File: config.mk
export PLATFORM = ihp-sg13g2
export DESIGN_NAME = vliw_regfile_sb
export DESIGN_NICKNAME = d
export VERILOG_FILES = /design/src/rtl/vliw_pkg.sv /design/src/rtl/vliw_regfile_sb_rd_port.sv /design/src/rtl/vliw_regfile_sb.sv
export SDC_FILE = /design/constraint.sdc
export NUM_CORES = 1
export LEC_CHECK = 0
export BUFFER_PORTS_ARGS = -buffer_cell sg13g2_buf_2
export CORE_AREA = 25 25 437 440
export CTS_CLUSTER_SIZE = 7
export DETAILED_ROUTE_END_ITERATION = 16
export DIE_AREA = 0 0 462 465
export GPL_TIMING_DRIVEN = 0
export SYNTH_ARGS = -nofsm -noshare
export SYNTH_HDL_FRONTEND = slang
export SYNTH_HIERARCHICAL = 1
export SYNTH_SLANG_ARGS = --single-unit
File: constraint.sdc
create_clock -name clk -period 1.07 [get_ports clk]
set_clock_uncertainty 0.2 [all_clocks]
set_input_delay 0.0535 -clock clk [delete_from_list [all_inputs] [get_ports clk]]
set_output_delay 0.0535 -clock clk [all_outputs]
set_load 0.005 [all_outputs]
File: src/rtl/vliw_pkg.sv
// Shared defaults and types for the VLIW register file slice.
package vliw_pkg;

  localparam int DATA_W_DEF   = 32;
  localparam int NUM_REGS_DEF = 8;

  typedef logic [$clog2(NUM_REGS_DEF)-1:0] reg_addr_t;

endpackage

File: src/rtl/vliw_regfile_sb_rd_port.sv
// One combinational read port: array lookup with optional write bypass and
// hardwired-zero R0. The write enables arriving here are already R0-qualified.
module rf_read_port
  import vliw_pkg::*;
#(
  parameter int DATA_W   = DATA_W_DEF,
  parameter int NUM_REGS = NUM_REGS_DEF,
  parameter int ADDR_W   = $clog2(NUM_REGS),
  parameter bit BYPASS   = 1'b1,
  parameter bit ZERO_R0  = 1'b0
) (
  input  logic [ADDR_W-1:0] rdAddr,
  input  logic [DATA_W-1:0] regs [NUM_REGS],
  input  logic              aluWe,
  input  logic [ADDR_W-1:0] aluWa,
  input  logic [DATA_W-1:0] aluWd,
  input  logic              memWe,
  input  logic [ADDR_W-1:0] memWa,
  input  logic [DATA_W-1:0] memWd,
  output logic [DATA_W-1:0] rdData
);

  always_comb begin
    rdData = regs[rdAddr];
    // MEM is checked first so a same-address double write returns MEM data.
    if (BYPASS) begin
      if (memWe && memWa == rdAddr)      rdData = memWd;
      else if (aluWe && aluWa == rdAddr) rdData = aluWd;
    end
    if (ZERO_R0 && rdAddr == '0) rdData = '0;
  end

endmodule

File: src/rtl/vliw_regfile_sb.sv
// Two-write-lane register file with four read ports, MEM-priority write
// conflicts, sticky conflict flag and a per-register load scoreboard.
module vliw_regfile_sb
  import vliw_pkg::*;
#(
  parameter int DATA_W   = DATA_W_DEF,
  parameter int NUM_REGS = NUM_REGS_DEF,
  parameter int ADDR_W   = $clog2(NUM_REGS),
  parameter bit BYPASS   = 1'b1,
  parameter bit ZERO_R0  = 1'b0
) (
  input  logic                clk,
  input  logic                reset,
  input  logic                alu_we,
  input  logic [ADDR_W-1:0]   alu_wa,
  input  logic [DATA_W-1:0]   alu_wd,
  input  logic                mem_we,
  input  logic [ADDR_W-1:0]   mem_wa,
  input  logic [DATA_W-1:0]   mem_wd,
  input  logic [ADDR_W-1:0]   alu_rm,
  input  logic [ADDR_W-1:0]   alu_rn,
  input  logic [ADDR_W-1:0]   mem_rn,
  input  logic [ADDR_W-1:0]   mem_rd,
  output logic [DATA_W-1:0]   alu_reg_rm,
  output logic [DATA_W-1:0]   alu_reg_rn,
  output logic [DATA_W-1:0]   mem_reg_rn,
  output logic [DATA_W-1:0]   mem_reg_rd,
  input  logic                ld_issue,
  input  logic [ADDR_W-1:0]   ld_rd,
  output logic                alu_stall,
  output logic [NUM_REGS-1:0] busy,
  output logic                wr_conflict
);

  logic [DATA_W-1:0]   regFile [NUM_REGS];
  logic [NUM_REGS-1:0] busyQ;
  logic                wrConflictQ;
  logic                aluWeEff;
  logic                memWeEff;
  logic                ldIssueEff;
  logic                sameAddr;

  // With ZERO_R0, anything aimed at R0 is dropped before it reaches state.
  assign aluWeEff   = alu_we   && !(ZERO_R0 && alu_wa == '0);
  assign memWeEff   = mem_we   && !(ZERO_R0 && mem_wa == '0);
  assign ldIssueEff = ld_issue && !(ZERO_R0 && ld_rd == '0);
  assign sameAddr   = aluWeEff && memWeEff && (alu_wa == mem_wa);

  always_ff @(posedge clk or negedge reset) begin
    if (!reset) begin
      for (int unsigned i = 0; i < NUM_REGS; i++) regFile[i] <= '0;
    end else begin
      if (aluWeEff && !sameAddr) regFile[alu_wa] <= alu_wd;
      if (memWeEff)              regFile[mem_wa] <= mem_wd;
    end
  end

  always_ff @(posedge clk or negedge reset) begin
    if (!reset)        wrConflictQ <= 1'b0;
    else if (sameAddr) wrConflictQ <= 1'b1;
  end

  // A new load to a register supersedes a writeback landing on the same edge.
  always_ff @(posedge clk or negedge reset) begin
    if (!reset) begin
      busyQ <= '0;
    end else begin
      for (int unsigned i = 0; i < NUM_REGS; i++) begin
        if (ldIssueEff && ld_rd == ADDR_W'(i))   busyQ[i] <= 1'b1;
        else if (mem_we && mem_wa == ADDR_W'(i)) busyQ[i] <= 1'b0;
      end
    end
  end

  assign busy        = busyQ;
  assign wr_conflict = wrConflictQ;
  assign alu_stall   = busyQ[alu_rm] | busyQ[alu_rn];

  rf_read_port #(.DATA_W(DATA_W), .NUM_REGS(NUM_REGS), .ADDR_W(ADDR_W),
                 .BYPASS(BYPASS), .ZERO_R0(ZERO_R0)) uAluRm (
    .rdAddr(alu_rm), .regs(regFile),
    .aluWe(aluWeEff), .aluWa(alu_wa), .aluWd(alu_wd),
    .memWe(memWeEff), .memWa(mem_wa), .memWd(mem_wd),
    .rdData(alu_reg_rm)
  );

  rf_read_port #(.DATA_W(DATA_W), .NUM_REGS(NUM_REGS), .ADDR_W(ADDR_W),
                 .BYPASS(BYPASS), .ZERO_R0(ZERO_R0)) uAluRn (
    .rdAddr(alu_rn), .regs(regFile),
    .aluWe(aluWeEff), .aluWa(alu_wa), .aluWd(alu_wd),
    .memWe(memWeEff), .memWa(mem_wa), .memWd(mem_wd),
    .rdData(alu_reg_rn)
  );

  rf_read_port #(.DATA_W(DATA_W), .NUM_REGS(NUM_REGS), .ADDR_W(ADDR_W),
                 .BYPASS(BYPASS), .ZERO_R0(ZERO_R0)) uMemRn (
    .rdAddr(mem_rn), .regs(regFile),
    .aluWe(aluWeEff), .aluWa(alu_wa), .aluWd(alu_wd),
    .memWe(memWeEff), .memWa(mem_wa), .memWd(mem_wd),
    .rdData(mem_reg_rn)
  );

  rf_read_port #(.DATA_W(DATA_W), .NUM_REGS(NUM_REGS), .ADDR_W(ADDR_W),
                 .BYPASS(BYPASS), .ZERO_R0(ZERO_R0)) uMemRd (
    .rdAddr(mem_rd), .regs(regFile),
    .aluWe(aluWeEff), .aluWa(alu_wa), .aluWd(alu_wd),
    .memWe(memWeEff), .memWa(mem_wa), .memWd(mem_wd),
    .rdData(mem_reg_rd)
  );

endmodule

==> metrics, run 1 <==
clk buf depth=3; hold depth=6; proportion of synthesized area in mux cells=24.2%; Ys Warns=7; R2R setup slack=0.09 ns; post-synthesis area per instance=15.4 um2; Routed WL=235 mm; via count=34900; worst vdd ir=11.3 mV; worst skew pair latency=0.28 ns; status=finished, violations left; wire per inst=55.6 um; global-route wire length before repair=305 mm; count of final setup violators=458; final worst path period need=1.75 ns; CP cell instances=buf_1 > mux4_1 > mux2_1 > nor2_2 > o21ai_1 > buf_2; # nets final=4325; clock sink total=265; sequential-to-total area share from yosys stat=25.7%; post-synth net total=3365; drt first pass iters=7; Worst Path Max Fanout=5; largest family of logic cells by synthesized area=multiplexers; XOR/XNOR Fraction of Synth Area=0.777%; slowest stage delay, CP=0.31 ns; failing checks=setup timing; initial antenna violation count=0; root buffer cell=buf_16; antenna cells=0; Critical Path Sink Type=output pin; Setup crit start kind=register; Initial Utilization=29.8%; relative slew slack=84.0%; Core Footprint=169000 um2; #FFs+latches synth=265; period utilization=164%; Power Dens Cells=618 nW/um2; Hold Crit Start=alu_wa[0]; I/O Buffers=219; DP HPWL=167 mm; Power, Total=44.9 mW; crit-path leading delay family=multiplexers; CP arrival=1.50 ns; Max Freq=571 MHz; r2r startpoint=regFile[158]; measured slew at the worst slew-check pin=0.401 ns; synthesized netlist cell count=3275; Hold Path End=regFile[64]; num tapcells=0; RSZ-0062 raised after global routing=true; clock tree from TritonCTS=built; DP Cell Count=3852; CP bufs+invs=2; GPL Wtd Cong=0.559; Non-Filler Instances=4236; commonest cells after routing, fill and taps aside=515 x o21ai_1, 436 x nand3_1, 374 x nand2_1, 346 x buf_2, 275 x buf_16; GRT Total Usage=13.1%; CP max-delay cell=o21ai_1; required time of the critical path=0.82 ns; Die Wd=462 um; CTS clk-pin slew, worst paths=0.03 ns; complex-gate fraction of the synthesized area=13.5%; Vias per Instance=8.24; share of cells above drive strength 1=36.1%; vias in the first global route=31100; post-synthesis simple-gate area fraction=20.0%; DRT iter0 DRCs=4639; Die Footprint=215000 um2; Max Cap Viol=0; R2R Path End=regFile[158]; drc violations=0; area delta synth->final=43.9%; Boundary Pins=228; kind of critical path=register to output pin; synthesized cell area=50500 um2; fin worst setup slack=-0.681 ns; P_leak=6950 nW; hold crit path type=input pin to register; Max Slew Vio Count=0; die height=465 um; # rows=109; total CTS buffers=47; commonest non-fill, non-tap cell in the layout=o21ai_1; CTS H-Tree Depth=3; final hold vios=0; post-synth cell types=30; GR Overflow Total=0; FF-to-FF path depth=5; Routed Antenna Nets=0; max-fanout violation count=0; largest net degree at the start of global routing=9
[per-stage QoR]
step | hold slack, ns | util (%) | setup TNS [ns] | worst slack [ns] | cell area, um2
5_1_grt | -0.00777 | 42.9 | -141.70 | -0.785 | 72600
2_1_floorplan | -0.0495 | - | -0.140 | -0.00920 | 50500
3_5_place_dp | 0.0833 | 32.5 | -558.39 | -1.62 | 55100
6_report | 0.0678 | 42.9 | -135.57 | -0.681 | 72600
3_3_place_gp | 0.0759 | 31.0 | -915.29 | -3.10 | 52500
4_1_cts | -0.0207 | 41.5 | -83.40 | -0.596 | 70300
[routing by layer]
metal	vias up	GRT usage (%)	wire length, um
Metal2	16500	29.2	94300
Metal4	461	4.32	42500
Metal5	-	0.563	5040
Metal3	3968	19.6	93600
Metal1	14000	-	-
[how the worst max path moves through the flow]
stage	from	endpoint	slack, ns	cells past startpoint
2_1_floorplan	mem_wa[0]	regFile[255]	-0.009	8
3_3_place_gp	reset	regFile[135]	-3.10	1
3_5_place_dp	alu_rm[2]	alu_reg_rm[22]	-1.62	11
4_1_cts	regFile[139]	mem_reg_rn[11]	-0.60	5
5_1_grt	regFile[139]	mem_reg_rd[11]	-0.79	6
6_report	regFile[139]	mem_reg_rd[11]	-0.68	6
[synthesized netlist by cell type (all sizes together)]
cell type  count  share of area (%)
o21ai        515                9.3
buf          441                 13
nand3        436                7.8
nand2        389                5.6
dfrbpq       265                 26
mux4         260                 20
a21oi        223                4.0
inv          219                2.4
nor2         140                2.0
mux2         128                4.6
and2          73                1.3
nand4         72                1.6
nor2b         39               0.79
xnor2         27               0.78
nand2b        16               0.29
and4          13               0.37
a221oi         6               0.17
and3           6               0.15
a22oi          2              0.043
nand3b         2              0.050
a21o           1              0.025
nor3           1              0.018
or3            1              0.025
[cells by family (layout without fill, tap and decap cells)]
group,after synthesis,count (layout)
simple gates,1188,1188
compound gates,747,747
xor+xnor,27,27
buf+inv,660,1621
flops,265,265
mux,388,388
[layout make-up]
| type | count | area [um2] |
|---|---|---|
| fillers | 9529 | 96900 |
| inverters | 219 | 1190 |
| plain buffers | 418 | 8380 |
| clock inverters | 1 | 5.44 |
| multi-input cells | 2350 | 30500 |
| flip-flops and latches | 265 | 13400 |
| repair buffers | 934 | 16900 |
| clock buffers | 49 | 2220 |
[where the power goes]
part | switching (mW) | internal [mW]
Sequential | 1.98 | 16.5
Combinational | 7.74 | 8.18
Clock | 3.79 | 6.67
[registers in the layout, indices dropped and copies added, names as in the netlist]
register     cells
busy             8
wr_conflict      1
regFile        256
[timing repair]
action,in CTS,in global routing
setup buffers,164,122
endpoints found under the setup margin,509,397
gates cloned,0,0
pin swaps,278,90
hold buffers,75,1
endpoints found under the hold margin,248,2
resized for setup,1533,208
[worst register-to-register path: cells and delay by family (launching register included)]
family | cells | stage delay [ns]
and+or+nand+nor | 1 | 0.16
buffers and inverters | 2 | 0.15
DFF | 1 | 0.21
AOI/OAI and AO/OA | 2 | 0.13
No activity file was read; power rests on OpenSTA's default activity.
==> run 2, diff against run 1 <==
Settings changed: HOLD_SLACK_MARGIN set to 0.08, SETUP_SLACK_MARGIN set to 0.02.
==> metrics, run 2 (synthesis results as in run 1) <==
DP HPWL=167 mm; initial antenna violation count=3; global-route wire length before repair=283 mm; # rows=109; drc violations=0; pre-CTS setup slack=-1.56 ns; P_sw=12.8 mW; Comb pwr share=33.8%; Boundary Pins=228; largest net degree at the start of global routing=9; post-layout util=41.1%; commonest cells after routing, fill and taps aside=515 x o21ai_1, 436 x nand3_1, 388 x nand2_1, 382 x buf_2, 260 x mux4_1; Setup crit start kind=input pin; Core Footprint=169000 um2; CTS H-Tree Depth=3; failing checks=setup timing; CTS clk-pin slew, worst paths=0.03 ns; # nets final=4249; design area=69700 um2; routed wl Metal4=30.9 mm; worst vdd ir=15.7 mV; I/O Buffers=219; cell depth of the worst setup path=11; Metal3 usage=18.7%; count of final setup violators=471; Die Footprint=215000 um2; Fillers=9933; num tapcells=0; Routed WL=217 mm; Fin Hold WS=0.0743 ns; Routed Antenna Nets=0; CP arrival=1.24 ns; hold crit path type=input pin to register; via count=32800; DRT iter0 DRCs=3928; Worst Path Max Fanout=8; Die Wd=462 um; Sw Ratio=29.2%; Final TNS setup=-111.71 ns; Max Slew Vio Count=0; worst skew pair latency=0.28 ns; commonest non-fill, non-tap cell in the layout=o21ai_1; Largest register FFs=256; FF-to-FF path depth=5; area delta synth->final=38.2%; Clk pwr share=23.7%; CP bufs+invs=7; wire length on Metal3=90.3 mm; required time of the critical path=0.82 ns; Max Cap Viol=0; CP cell instances=buf_8 > buf_8 > buf_8 > buf_16 > buf_8 > buf_8 > mux4_1 > mux2_1 > nor2_2 > o21ai_1 > buf_2; slowest stage delay, CP=0.17 ns; GR Util Metal2=27.6%; Area after DPL=55500 um2; wire per inst=52.0 um; CP max-delay cell=mux4_1; root buffer cell=buf_16; kind of critical path=input pin to output pin; Initial Utilization=29.8%; status=finished, violations left; measured slew at the worst slew-check pin=0.340 ns; RSZ-0062 raised after global routing=true; vias in the first global route=29400; period utilization=140%; max-fanout violation count=0; Metal2 WL=92.2 mm; CP most frequent cell=buf_8; crit-path leading delay family=buffers and inverters; Power Dens Cells=627 nW/um2; total CTS buffers=47; final worst path period need=1.49 ns; die height=465 um; clk buf depth=3; sequential share of power=42.4%; GRT Total Usage=12.1%; fin worst setup slack=-0.423 ns; drt first pass iters=7; Vias per Instance=7.89; Largest Register=regFile; Internal Power=30.9 mW; GR peak layer=Metal2; relative slew slack=86.4%; GR Overflow Total=0; final hold vios=0; GPL Wtd Cong=0.556; clock sink total=265; clock tree from TritonCTS=built; Max Freq=670 MHz; share of cells above drive strength 1=33.6%; P_leak=7010 nW; Critical Path Sink Type=output pin; hold depth=6; Metal4 Use GR=3.03%
run 2: cell types whose count changed in the layout (fill, tap and decap cells not counted), sizes merged:
cell,before,now
antennanp,0,3
buf,1325,1253
dlygate4sd2,0,1
dlygate4sd3,76,71
run 2: per-stage QoR:
step                cells  power [mW]
floorplan            3275        25.1
global placement     3494        30.0
detailed placement   3852        30.4
CTS                  4084        42.2
global route         4160        44.8
finish               4163        43.7
run 2: power groups by stage:
| stage | Sequential [mW] | Combinational [mW] | Clock, mW |
|---|---|---|---|
| after floorplan | 17.3 | 7.79 | 0 |
| after global placement | 18.1 | 11.9 | 0 |
| after detailed placement | 18.0 | 12.3 | 0 |
| after CTS | 18.3 | 13.8 | 10.1 |
| after global routing | 18.7 | 15.6 | 10.5 |
| final | 18.6 | 14.8 | 10.4 |
run 2: timing repair:
item,4_1_cts,5_1_grt
hold buffers,70,2
setup buffers,113,87
gates resized for setup,1044,376
hold endpoints to repair,264,9
setup endpoints to repair,511,472
pin swaps,210,151
run 2: layer usage:
metal | vias up | share of wire (%)
Metal3 | 3018 | 42
Metal2 | 15700 | 43
Metal5 | - | 1.5
Metal1 | 13900 | -
Metal4 | 263 | 14
run 2: worst paths after layout:
check / from / endpoint / slack [ns]
worst min-delay path: alu_wa[0] / regFile[64] / 0.07
worst max register to register: regFile[156] / regFile[156] / 0.12
worst max-delay path: alu_rn[0] / alu_reg_rn[20] / -0.42
min in group asynchronous: reset / regFile[225] / 0.15
max in group asynchronous: reset / regFile[111] / -0.21
worst min register to register: busy[6] / busy[6] / 0.13
run 2: tightest hold or removal path, cell delays in order:
cell	delay (ns)
buf_8	0.08
nor2b_2	0.09
nand2_1	0.04
buf_4	0.13
o21ai_1	0.07
nand3_1	0.04
run 2: final cells by class:
class	count	area, um2	share of cell area, %
Antenna cell	3	16.3	0.0234
Buffer	430	8770	12.6
Multi-Input combinational cell	2350	30100	43.1
Clock buffer	49	2220	3.19
Inverter	219	1190	1.71
Clock inverter	1	5.44	0.00781
Timing Repair Buffer	846	14000	20.1
Sequential cell	265	13400	19.2
==> run 3, diff against run 2 <==
Settings changed: SKIP_CTS_REPAIR_TIMING set to 1.
==> metrics, run 3 (synthesis results as in run 1) <==
DP HPWL=167 mm; period utilization=142%; max-fanout violation count=0; commonest cells after routing, fill and taps aside=515 x o21ai_1, 436 x nand3_1, 385 x nand2_1, 362 x buf_2, 265 x buf_1; GR Overflow Total=0; Non-Filler Instances=4107; Sw Ratio=29.2%; wire length on Metal3=90.0 mm; CP most frequent cell=buf_16; Internal Power=30.7 mW; Core Footprint=169000 um2; Final TNS setup=-113.56 ns; Routed Antenna Nets=0; CP bufs+invs=6; Metal2 WL=91.4 mm; worst skew pair latency=0.28 ns; pre-CTS setup slack=-1.56 ns; CTS H-Tree Depth=3; measured slew at the worst slew-check pin=0.341 ns; final worst path period need=1.52 ns; Boundary Pins=228; Largest register FFs=256; largest net degree at the start of global routing=9; required time of the critical path=0.82 ns; cell depth of the worst setup path=10; relative slew slack=86.4%; CP cell instances=buf_8 > buf_16 > buf_16 > buf_16 > buf_2 > mux4_1 > mux2_1 > nor2_1 > o21ai_1 > buf_2; P_sw=12.6 mW; routed wl Metal4=29.2 mm; area delta synth->final=35.1%; Sequential Area=13400 um2; CP arrival=1.27 ns; global-route wire length before repair=272 mm; Die Footprint=215000 um2; Max Slew Vio Count=0; die height=465 um; Worst Path Max Fanout=8; Routed WL=213 mm; Clk pwr share=23.9%; R2R setup slack=0.15 ns; r2r startpoint=regFile[141]; Initial Utilization=29.8%; crit-path leading delay family=buffers and inverters; Critical path origin=mem_rn[2]; drc violations=0; DP Cell Count=3852; FF-to-FF path depth=5; initial antenna violation count=3; commonest non-fill, non-tap cell in the layout=o21ai_1; share of cells above drive strength 1=32.5%; Hold Path End=regFile[126]; hold crit path type=input pin to register; Die Wd=462 um; Fillers=10100; # nets final=4196; antenna cells=0; via count=32400; # rows=109; failing checks=setup timing; sequential share of power=42.7%; slowest stage delay, CP=0.24 ns; kind of critical path=input pin to output pin; RSZ-0062 raised after global routing=true; multi-input logic area=30100 um2; CP max-delay cell=mux4_1; clock sink total=265; clock tree from TritonCTS=built; final hold vios=0; DRT iter0 DRCs=3823; num tapcells=0; I/O Buffers=219; fin worst setup slack=-0.452 ns; drt first pass iters=5; worst vdd ir=34.7 mV; Largest Register=regFile; Max Cap Viol=0; clk buf depth=3; Power Dens Cells=636 nW/um2; Hold Crit Start=alu_wd[30]; R2R Path End=regFile[141]; P_leak=7060 nW; wire per inst=52.0 um; total CTS buffers=47; Comb pwr share=33.4%; count of final setup violators=439; GRT Total Usage=11.7%; Setup crit start kind=input pin; root buffer cell=buf_16; Vias per Instance=7.88; Max Freq=657 MHz; status=finished, violations left; vias in the first global route=28100; GPL Wtd Cong=0.556; hold depth=4; CTS clk-pin slew, worst paths=0.03 ns; Critical Path Sink Type=output pin
-- run 3: layout make-up --
type / count / share of cell area [%]
multi-input combinational: 2350 / 44.2
clock inverter: 1 / 0.00799
sequential: 265 / 19.6
inverter: 219 / 1.75
timing repair buffer: 789 / 18.6
buffer: 434 / 12.5
clock buffer: 49 / 3.26
-- run 3: how the worst max path moves through the flow --
| stage | endpoint | slack (ns) |
|---|---|---|
| floorplan | regFile[255] | -0.009 |
| global placement | regFile[197] | -3.03 |
| detailed placement | alu_reg_rm[20] | -1.56 |
| CTS | alu_reg_rm[20] | -1.57 |
| finish | mem_reg_rn[31] | -0.45 |
| global route | mem_reg_rn[12] | -0.53 |
-- run 3: stage by stage --
step	hold WS (ns)	power, mW	cell area (um2)	util [%]
finish	0.0247	43.4	68200	40.2
global route	-0.0303	44.5	68200	40.2
CTS	-0.251	40.5	57700	34.1
detailed placement	0.0890	30.4	55500	32.7
global placement	0.0933	30.0	52900	31.2
floorplan	-0.0495	25.1	50900	-
-- run 3: routing by layer --
layer | vias up | global-route usage, % | share of wire [%]
Metal5 | - | 0.310 | 1.3
Metal1 | 13800 | - | -
Metal4 | 243 | 2.13 | 14
Metal2 | 15300 | 27.0 | 43
Metal3 | 3015 | 18.5 | 42
-- run 3: worst reg2reg max path, stage delays in order (launching register included) --
cell	delay [ns]
dfrbpq_2	0.22
buf_1	0.11
inv_1	0.04
a21oi_1	0.08
o21ai_1	0.09
nand3_1	0.07
-- run 3: power groups by stage --
stage          clock [mW]  combinational, mW  sequential, mW
5_1_grt              10.5               15.3            18.7
4_1_cts              10.1               12.4            18.0
3_5_place_dp            0               12.3            18.0
6_report             10.4               14.5            18.5
3_3_place_gp            0               11.9            18.1
2_1_floorplan           0               7.79            17.3
